--- src/rtl/debug_snapshot_ctrl.sv ---
// Debug snapshot sequencer: freeze pipeline, sweep 32 debug channels into a buffer, stream it out.
// Define DBG_SNAP_CKSUM_EN to append an XOR checksum word (index 32) to each stream.
module debug_snapshot_ctrl #(
    parameter int unsigned SETTLE = 1
) (
    input  logic        clk,
    input  logic        rstn,
    input  logic        start,
    input  logic        abort,
    output logic [4:0]  Debug_addr,
    input  logic [31:0] Test_signal,
    output logic        cpu_freeze,
    output logic        out_valid,
    input  logic        out_ready,
    output logic [31:0] out_data,
    output logic [5:0]  out_index,
    output logic        out_last,
    output logic        busy,
    output logic        done,
    output logic [7:0]  snap_cnt
);

    typedef enum logic [1:0] {
        ST_IDLE,
        ST_SETTLE,
        ST_SCAN,
        ST_STREAM
    } state_t;

`ifdef DBG_SNAP_CKSUM_EN
    localparam logic [5:0] LAST_IDX = 6'd32;
`else
    localparam logic [5:0] LAST_IDX = 6'd31;
`endif
    localparam logic [3:0] SETTLE_LAST = 4'(SETTLE - 1);

    state_t      state_q, state_d;
    logic [3:0]  settle_q, settle_d;
    logic [5:0]  idx_q, idx_d;
    logic        done_q, done_d;
    logic [7:0]  cnt_q, cnt_d;
    logic [31:0] snap_q [32];

    // idx_q is the channel select during SCAN and the word pointer during STREAM
    always_comb begin
        state_d  = state_q;
        settle_d = settle_q;
        idx_d    = idx_q;
        done_d   = 1'b0;
        cnt_d    = cnt_q;
        if (abort) begin
            state_d  = ST_IDLE;
            settle_d = '0;
            idx_d    = '0;
        end else begin
            case (state_q)
                ST_IDLE: begin
                    if (start) begin
                        state_d  = ST_SETTLE;
                        settle_d = '0;
                        idx_d    = '0;
                    end
                end
                ST_SETTLE: begin
                    if (settle_q == SETTLE_LAST) begin
                        state_d = ST_SCAN;
                        idx_d   = '0;
                    end else begin
                        settle_d = settle_q + 4'd1;
                    end
                end
                ST_SCAN: begin
                    if (idx_q == 6'd31) begin
                        state_d = ST_STREAM;
                        idx_d   = '0;
                    end else begin
                        idx_d = idx_q + 6'd1;
                    end
                end
                ST_STREAM: begin
                    if (out_ready) begin
                        if (idx_q == LAST_IDX) begin
                            state_d = ST_IDLE;
                            idx_d   = '0;
                            done_d  = 1'b1;
                            cnt_d   = cnt_q + 8'd1;
                        end else begin
                            idx_d = idx_q + 6'd1;
                        end
                    end
                end
                default: state_d = ST_IDLE;
            endcase
        end
    end

    always_ff @(posedge clk or negedge rstn) begin
        if (!rstn) begin
            state_q  <= ST_IDLE;
            settle_q <= '0;
            idx_q    <= '0;
            done_q   <= 1'b0;
            cnt_q    <= '0;
        end else begin
            state_q  <= state_d;
            settle_q <= settle_d;
            idx_q    <= idx_d;
            done_q   <= done_d;
            cnt_q    <= cnt_d;
        end
    end

    // Buffer content is only meaningful after a complete SCAN, so it carries no reset
    always_ff @(posedge clk) begin
        if (state_q == ST_SCAN) begin
            snap_q[idx_q[4:0]] <= Test_signal;
        end
    end

`ifdef DBG_SNAP_CKSUM_EN
    logic [31:0] cksum_q, cksum_d;

    always_comb begin
        cksum_d = cksum_q;
        if (state_q == ST_SETTLE) begin
            cksum_d = '0;
        end else if (state_q == ST_SCAN) begin
            cksum_d = cksum_q ^ Test_signal;
        end
    end

    always_ff @(posedge clk or negedge rstn) begin
        if (!rstn) begin
            cksum_q <= '0;
        end else begin
            cksum_q <= cksum_d;
        end
    end
`endif

    always_comb begin
        out_data = '0;
        if (state_q == ST_STREAM) begin
`ifdef DBG_SNAP_CKSUM_EN
            out_data = (idx_q == LAST_IDX) ? cksum_q : snap_q[idx_q[4:0]];
`else
            out_data = snap_q[idx_q[4:0]];
`endif
        end
    end

    assign busy       = (state_q != ST_IDLE);
    assign cpu_freeze = (state_q == ST_SETTLE) || (state_q == ST_SCAN);
    assign Debug_addr = (state_q == ST_SCAN) ? idx_q[4:0] : 5'd0;
    assign out_valid  = (state_q == ST_STREAM);
    assign out_index  = (state_q == ST_STREAM) ? idx_q : 6'd0;
    assign out_last   = (state_q == ST_STREAM) && (idx_q == LAST_IDX);
    assign done       = done_q;
    assign snap_cnt   = cnt_q;

endmodule
--- config.mk ---
export PLATFORM = asap7
export DESIGN_NAME = debug_snapshot_ctrl
export DESIGN_NICKNAME = d
export VERILOG_FILES = /design/src/rtl/debug_snapshot_ctrl.sv
export SDC_FILE = /design/constraint.sdc
export NUM_CORES = 1
export LEC_CHECK = 0
export ABC_AREA = 1
export BUFFER_PORTS_ARGS = -buffer_cell BUFx3_ASAP7_75t_R
export CORE_UTILIZATION = 60
export CORNER = TC
export DETAILED_ROUTE_END_ITERATION = 8
export GPL_ROUTABILITY_DRIVEN = 0
export PLACE_DENSITY = 0.82
export RECOVER_POWER = 100
export SYNTH_ARGS = -nofsm -noshare
export SYNTH_HDL_FRONTEND = slang
export SYNTH_SLANG_ARGS = --single-unit
--- constraint.sdc ---
# times in ps, capacitances in fF
create_clock -name clk -period 928 [get_ports clk]
set_clock_uncertainty 20 [all_clocks]
set_input_delay 278.4 -clock clk [delete_from_list [all_inputs] [get_ports clk]]
set_output_delay 278.4 -clock clk [all_outputs]
set_load 2 [all_outputs]
==> results of run 1 <==
[cell usage in the layout (no fill, tap or decap), types with 22 or more instances in the layout]
cell type,synthesis,routed
BUFx16f,0,52
BUFx3,100,61
OA21x2,256,256
OAI21x1,544,544
AND2x2,265,267
BUFx6f,110,22
AOI21x1,292,292
NOR2x1,1103,1105
DFFHQNx1,1024,1024
BUFx2,244,110
NAND2x1,916,948
AO21x1,776,776
INVx1,823,827
[sequential cells by signal (all words and copies together) (netlist names)]
register and flops:
state_q 2, settle_q 4, idx_q 6, snap_q 1024
snap_cnt 8, done 1
[power by group]
| part | internal, W | switching, W |
|---|---|---|
| clock network | 0.000495 | 0.000467 |
| registers | 0.00149 | 0.0000495 |
| logic | 0.000499 | 0.000777 |
[metal layers]
metal	GRT usage, %	share of wire, %
M2	31.9	35
M3	29.1	50
M4	2.79	13
M5	1.70	1.8
M6	0	0
M7	0	0
[worst register-to-register path: cells and delay by family (launching register included)]
kind                   cells  stage delay [ps]
AOI/OAI and AO/OA          1               29
DFF                        1               97
and+or+nand+nor            4              367
buffers and inverters      3              273
[cells by family (layout without fill, tap and decap cells)]
logic type	after synthesis	in the layout	share of synthesized area [%]
AND/OR/NAND/NOR	2351	2351	26.3
buffers and inverters	1337	1120	10.8
AO/OA/AOI/OAI	1869	1869	24.2
XOR/XNOR	8	8	0.162
other	1	21	0.00551
flip-flops	1045	1045	38.6
[layout make-up]
| class | count | share of cell area, % |
|---|---|---|
| Timing Repair Buffer | 191 | 2.25 |
| Tie cell | 21 | 0.116 |
| Sequential cell | 1045 | 38.6 |
| Inverter | 832 | 4.62 |
| Clock buffer | 88 | 2.77 |
| Clock inverter | 9 | 0.114 |
| Multi-Input combinational cell | 4228 | 50.3 |
| Tap cell | 336 | 1.23 |
[path summary, 6_finish.rpt]
kind	end	slack (ps)	cells past startpoint
setup reg to reg	snap_q[7][4]	126	8
hold reg to reg	snap_cnt[2]	42	1
setup / recovery	out_data[7]	31	9
hold / removal	snap_cnt[2]	42	1
max in group asynchronous	idx_q[5]	695	1
min in group asynchronous	snap_cnt[6]	160	1
[through the flow]
step | power (W) | instances | utilization (%) | setup slack, ps | instance area [µm²]
floorplan | 0.00276 | 6631 | - | 357 | 794
global placement | 0.00284 | 6653 | 59.1 | 200 | 776
detailed placement | 0.00285 | 6653 | 59.1 | 202 | 776
CTS | 0.00378 | 6750 | 60.8 | 75.5 | 799
global route | 0.00387 | 6750 | 60.5 | 25.6 | 794
finish | 0.00378 | 6750 | 60.5 | 31.3 | 794
==> reports/qor.yml, run 1 <==
outcome:
  status: "complete, but fails checks"
  violations: "capacitance limit, slew limit"
cells_and_area:
  multi_input_area_um2: 399
  nets: 6411
  area.sequential_um2: 307
  antennaDiodeCount: 0
  fill_cells: 6851
  area_growth_pct: 0.0698
  drive_gt1_share_pct: 13.0
route:
  viasPerCell: 7.70
  drtIter0Drc: 1050
  drc: 0
  wl_m4_um: 2190
  wirelength_um: 16800
  wl_m2_um: 5840
  avgRoutedWirePerCell_um: 2.49
  ant_nets: 0
  vias: 51956
  drt-pass1-iter-count: 4
  m3_wirelength_um: 8480
sta:
  finalCritPeriodShare_pct: 96.6
  setup_tns_ps: 0
  drv_slew: 803
  setup_violations: 0
  slew_headroom_pct: -51.6
  min_period_ps: 897
  worst_pin_slew_ps: 485
  rsz0062_at_grt: "false"
  holdWs_ps: 41.6
  max_freq_mhz: 1120
  hold_violations: 0
setup_path:
  required_ps: 630
  critical_path.max_fanout: 125
  path_class: "reg -> out"
  slowest_stage: "DFFASRHQNx1"
  path_cells: "BUFx10, BUFx10, AND2x2, NOR2x1, OAI21x1, NAND2x1, NOR2x1, AOI21x1, BUFx2"
  crit_start: "idx_q[0]"
  critPathCaptureType: "output pin"
  crit_arrival_ps: 598
  max_stage_delay_ps: 97
  r2r-start: "idx_q[0]"
  cp.buffers_inverters: 3
  crit_family: "buffers and inverters"
  startpoint_type: "flip-flop"
yosys:
  async_flop_share_pct: 2.01
  yosysTopAreaCellShare_pct: 37.6
  yosys-top-cells-count: "NOR2x1 (1103), DFFHQNx1 (1024), NAND2x1 (916), INVx1 (823), AO21x1 (776)"
  ys_types: 32
  ys.flop_type: "DFFHQNx1"
  yosys.area.top_type: "DFFHQNx1"
  ys_seq_area_share_pct: 38.6
  yosysWarnings: 1
  synthTopCellsByArea: "DFFHQNx1 (38%), NOR2x1 (12%), NAND2x1 (10%)"
  synth.most_common_cell: "NOR2x1"
  synthesis.area_um2: 793
  syn_inst: 6611
  ys_ff_latch: 1045
  synth.avg_cell_area_um2: 0.120
global_routing:
  grt_use_total_pct: 13.5
  grt_first_pass_wirelength_um: 25300
  grt_remaining_overflow: 0
  grt_max_degree: 144
  grt_pass1_vias: 46043
cts:
  root_buffer: "BUFx8"
  numCtsBuffers: 55
  clock_sinks: 1045
  htreeDepth: 2
  cts_hold_buf: 0
  path_clk_slew_ps: 18
  clk_latency_ps: 111
  clk_path_buf_depth: 3
  cts_resized: 0
  cts_tree: "done"
  postCtsSetupBuffers: 0
die:
  dieArea_mm2: 0.00147
  coreArea_mm2: 0.00131
  ioPinCount: 93
  die_w_um: 38.4
  dieHeight_um: 38.4
  rows: 134
  initial_core_util_pct: 60.4
place:
  port_buffers: 92
  dp_hpwl_um: 9890
pwr:
  vdd_drop_max_v: 0.00267
  p_leak_nw: 679
  power.density_mw_per_mm2: 4760
min_path:
  worstHoldStart: "snap_cnt[2]"
  holdCritPathClass: "reg -> reg"
run:
  maxCapViolations: 3
No activity file was read; power rests on OpenSTA's default activity.
==> inputs of run 2 (changes only) <==
--- a/config.mk
+++ b/config.mk
@@ -12,7 +12,6 @@
 export DETAILED_ROUTE_END_ITERATION = 8
 export GPL_ROUTABILITY_DRIVEN = 0
 export PLACE_DENSITY = 0.82
-export RECOVER_POWER = 100
 export SYNTH_ARGS = -nofsm -noshare
 export SYNTH_HDL_FRONTEND = slang
 export SYNTH_SLANG_ARGS = --single-unit
==> run 2 against run 1 <==
- final cell count is the same
- die area stayed put
- flip-flop and latch count is the same
- design area is 0.60% higher
- first-iteration DRC count increased by 1.0%
- combinational power about the same
- worst hold slack about the same
- the run ends with slew limit unresolved
- fmax down 2.0%
- sequential power is essentially flat
- routed wire length unchanged
- critical endpoint unchanged
==> reports/qor.yml, run 2 (synthesis results as in run 1) <==
sta:
  drv_slew: 53
  min_period_ps: 915
  setup_violations: 0
  worst_pin_slew_ps: 378
  setup_tns_ps: 0
  max_freq_mhz: 1090
  hold_violations: 0
  finalCritPeriodShare_pct: 98.6
  rsz0062_at_grt: "false"
  slew_headroom_pct: -18.0
cts:
  path_clk_slew_ps: 18
  postCtsSetupBuffers: 0
  root_buffer: "BUFx8"
  clk_path_buf_depth: 3
  clock_sinks: 1045
  cts_tree: "done"
  cts_resized: 0
  clk_latency_ps: 111
  numCtsBuffers: 55
  cts_hold_buf: 0
  htreeDepth: 2
pwr:
  pwr-share-comb_pct: 33.9
  vdd_drop_max_v: 0.00267
  p_switching_w: 0.00130
  p_leak_nw: 692
  power.density_mw_per_mm2: 4750
  p_sw_share_pct: 34.3
  clkPwrFrac_pct: 25.4
  internal_power_w: 0.00249
  power_frac_seq_pct: 40.8
setup_path:
  slowest_stage: "DFFASRHQNx1"
  startpoint_type: "flip-flop"
  max_stage_delay_ps: 97
  required_ps: 630
  critPathCaptureType: "output pin"
  path_class: "reg -> out"
  cp.buffers_inverters: 3
  critical_path.max_fanout: 125
  crit_family: "buffers and inverters"
  crit_arrival_ps: 617
  path_cells: "BUFx10, BUFx10, AND2x2, NOR2x1, OAI21x1, NAND2x1, NOR2x1, AOI21x1, BUFx3"
die:
  ioPinCount: 93
  dieHeight_um: 38.4
  coreArea_mm2: 0.00131
  dieArea_mm2: 0.00147
  die_w_um: 38.4
  rows: 134
  initial_core_util_pct: 60.4
cells_and_area:
  largest_reg_flops: 1024
  fill_cells: 6757
  nets: 6411
  drive_gt1_share_pct: 13.6
  final_cell_mix: "NOR2x1 (1103), DFFHQNx1 (1024), NAND2x1 (916)"
  area_growth_pct: 0.673
  fin_area_um2: 799
  final_common_cell: "NOR2x1"
  final_cells: 6750
  antennaDiodeCount: 0
place:
  detailed_place.area_um2: 776
  port_buffers: 92
  dp_hpwl_um: 9890
  place_inst: 6653
route:
  vias: 51755
  wl_m2_um: 5860
  wl_m4_um: 2190
  avgRoutedWirePerCell_um: 2.49
  drt-pass1-iter-count: 5
  m3_wirelength_um: 8470
  drc: 0
  ant_nets: 0
  drtIter0Drc: 1061
  viasPerCell: 7.67
  wirelength_um: 16800
run:
  maxCapViolations: 0
global_routing:
  grt_max_degree: 144
  grt_first_pass_wirelength_um: 25300
  grt_remaining_overflow: 0
  grt_use_total_pct: 13.5
  grt_pass1_vias: 46043
outcome:
  status: "complete, but fails checks"
  violations: "slew limit"
min_path:
  holdCritPathClass: "reg -> reg"
run 2: cell types whose count changed in the layout (fill, tap and decap cells not counted), moves of 2 or more:
| cell | before | now |
|---|---|---|
| BUFx2 | 110 | 12 |
| BUFx6f | 22 | 40 |
| NOR2x2 | 2 | 4 |
| AND2x4 | 0 | 2 |
| NAND2x2 | 3 | 35 |
| INVx2 | 3 | 7 |
| AND2x2 | 267 | 265 |
| NOR2x1 | 1105 | 1103 |
| NAND2x1 | 948 | 916 |
| BUFx3 | 61 | 141 |
| INVx1 | 827 | 822 |
run 2: final cells by class:
type                       instances  area [µm²]  share of cell area (%)
multi-input combinational       4228         401                    50.2
tap                              336        9.80                    1.23
tie                               21       0.919                   0.115
clock inverter                     9       0.904                   0.113
timing repair buffer             191        20.4                    2.56
inverter                         832        36.8                    4.61
clock buffer                      88        22.0                    2.75
sequential                      1045         307                    38.4
run 2: worst paths after layout:
| kind | endpoint | from | depth (start not counted) | slack [ps] |
|---|---|---|---|---|
| hold reg to reg | snap_cnt[2] | snap_cnt[2] | 1 | 42 |
| min in group asynchronous | snap_cnt[6] | rstn | 1 | 150 |
| setup reg to reg | snap_q[6][11] | idx_q[1] | 7 | 270 |
| setup / recovery | out_data[7] | idx_q[0] | 9 | 13 |
| max in group asynchronous | idx_q[5] | rstn | 1 | 707 |
| hold / removal | snap_cnt[2] | snap_cnt[2] | 1 | 42 |
run 2: worst reg2reg max path, delay by kind of cell, from the launching register on:
kind | cells | stage delay (ps)
AND/OR/NAND/NOR | 3 | 264
buffers and inverters | 3 | 238
flip-flops | 1 | 93
AO/OA/AOI/OAI | 1 | 25
run 2: power groups by stage:
stage	clock (W)	sequential [W]	combinational [W]
6_report	0.000962	0.00155	0.00128
5_1_grt	0.000997	0.00155	0.00133
4_1_cts	0.000960	0.00155	0.00127
3_5_place_dp	0	0.00159	0.00127
3_3_place_gp	0	0.00159	0.00126
2_1_floorplan	0	0.00158	0.00118
run 2: through the flow:
stage / setup WS, ps / total power (W) / hold slack (ps) / utilization, %
6_report: 13.0 / 0.00379 / 41.5 / 60.8
5_1_grt: 40.8 / 0.00388 / 44.6 / 60.8
4_1_cts: 75.5 / 0.00378 / 42.4 / 60.8
3_5_place_dp: 202 / 0.00285 / 42.8 / 59.1
3_3_place_gp: 200 / 0.00284 / 42.7 / 59.1
2_1_floorplan: 357 / 0.00276 / 40.0 / -
run 2: per-layer routing:
layer	vias up	part of all wire [%]	global-route usage (%)
M4	239	13	2.79
M2	28563	35	31.9
M5	2	1.8	1.70
M3	3016	50	29.1
M7	-	0	0
M6	0	0.012	0
M1	19935	-	-
==> inputs of run 3 (changes only) <==
==> constraint.sdc (replaced) <==
# times in ps, capacitances in fF
create_clock -name clk -period 928 [get_ports clk]
set_clock_uncertainty 20 [all_clocks]
set_input_delay 92.8 -clock clk [delete_from_list [all_inputs] [get_ports clk]]
set_output_delay 92.8 -clock clk [all_outputs]
set_load 2 [all_outputs]
==> run 3 against run 2 <==
- the flow still finishes with violations (slew limit)
- utilization rose by 0.12 points
- sequential power about the same
- critical path depth grew 1
- non-clock buffer count increased by 32
==> reports/qor.yml, run 3 (synthesis results as in run 1) <==
cells_and_area:
  antennaDiodeCount: 0
  area_growth_pct: 0.864
  utilization_pct: 60.9
  largest_reg_flops: 1024
  drive_gt1_share_pct: 14.0
  nets: 6444
  final_common_cell: "NOR2x1"
  final_cell_mix: "NOR2x1 (1103), DFFHQNx1 (1024), NAND2x1 (916)"
setup_path:
  slowest_stage: "BUFx10"
  r2r-start: "idx_q[0]"
  required_ps: 815
  max_stage_delay_ps: 89
  path_class: "reg -> out"
  crit_start: "idx_q[0]"
  startpoint_type: "flip-flop"
  reg2reg_depth: 7
  path_cells: "BUFx10, INVx11, BUFx10, NAND2x1, AOI21x1, OAI21x1, NAND2x1, NOR2x1, AOI21x1, BUFx3"
  critPathCaptureType: "output pin"
  rrSetupSlack_ps: 176
  critical_path.max_fanout: 129
  crit_arrival_ps: 789
  reg2reg_to: "snap_q[9][14]"
  endpoint: "out_data[3]"
min_path:
  holdCritPathClass: "in -> reg"
route:
  viasPerCell: 7.58
  ant_nets: 0
  drc: 0
  wirelength_um: 16300
  drt-pass1-iter-count: 4
  avgRoutedWirePerCell_um: 2.41
  vias: 51420
  drtIter0Drc: 884
global_routing:
  grt_use_total_pct: 13.2
  grt_first_pass_wirelength_um: 24900
  grt_max_degree: 130
  grt_remaining_overflow: 0
  grt_pass1_vias: 46330
die:
  dieArea_mm2: 0.00147
  die_w_um: 38.4
  initial_core_util_pct: 60.4
  dieHeight_um: 38.4
  coreArea_mm2: 0.00131
  rows: 134
  ioPinCount: 93
cts:
  numCtsBuffers: 56
  postCtsSetupBuffers: 0
  clock_sinks: 1045
  cts_tree: "done"
  path_clk_slew_ps: 21
  htreeDepth: 2
  root_buffer: "BUFx8"
  clk_path_buf_depth: 3
  clk_latency_ps: 110
sta:
  setup_tns_ps: 0
  hold_violations: 0
  slew_headroom_pct: -16.0
  finalCritPeriodShare_pct: 97.2
  max_freq_mhz: 1110
  min_period_ps: 902
  holdWs_ps: 8.44
  drv_slew: 193
  setup_violations: 0
  worst_pin_slew_ps: 371
  rsz0062_at_grt: "false"
place:
  port_buffers: 92
  dp_hpwl_um: 9820
pwr:
  power.density_mw_per_mm2: 4780
  p_leak_nw: 689
  vdd_drop_max_v: 0.00266
run:
  maxCapViolations: 0
outcome:
  violations: "slew limit"
  status: "complete, but fails checks"
-- run 3: cell count changes in the layout (fill, tap and decap cells not counted), sizes merged --
cell / before / now
INV: 840 / 838
BUF: 279 / 313
-- run 3: final cells by class --
type	instances	area [µm²]
clock inverter	7	0.875
fill	6653	513
multi-input combinational	4228	401
sequential	1045	307
tap	336	9.80
clock buffer	90	22.7
timing repair buffer	223	21.2
tie	21	0.919
inverter	832	36.8
-- run 3: power breakdown --
group / switching, W / internal, W
sequential: 0.0000495 / 0.00150
clock: 0.000466 / 0.000512
combinational: 0.000776 / 0.000521
total: 0.00129 / 0.00253
-- run 3: worst max-delay path: cells and delay by family (launching register included) --
family          cells  cell delay (ps)
flops               1               65
buf+inv             4              251
compound gates      3               52
simple gates        3               87
-- run 3: worst min path at each step --
stage	start	endpoint	slack [ps]	cells after the start
after floorplan	snap_cnt[2]	snap_cnt[2]	40	1
after global placement	settle_q[1]	settle_q[1]	43	1
after detailed placement	snap_cnt[2]	snap_cnt[2]	43	1
after CTS	Test_signal[2]	snap_q[22][2]	0.9	3
after global routing	Test_signal[27]	snap_q[10][27]	3	3
final	Test_signal[2]	snap_q[2][2]	8	3
-- run 3: stage by stage --
stage | instance area [µm²] | power [W] | cells | setup WS (ps)
after floorplan | 794 | 0.00276 | 6631 | 543
after global routing | 800 | 0.00391 | 6782 | 13.4
final | 800 | 0.00382 | 6782 | 26.0
after detailed placement | 774 | 0.00285 | 6647 | 236
after global placement | 774 | 0.00284 | 6647 | 253
after CTS | 800 | 0.00380 | 6782 | 113
-- run 3: per-layer routing --
layer	share of wire, %	wire (µm)	global-route usage (%)
M2	36	5860	31.6
M6	0.018	3	0
M7	0	0	0
M3	50	8210	28.5
M5	1.6	256	1.65
M4	12	2000	1.99
-- run 3: what timing repair did --
action | CTS | global route
hold buffers | 38 | 0
resized for setup | 0 | 0
hold endpoints to repair | 284 | 0
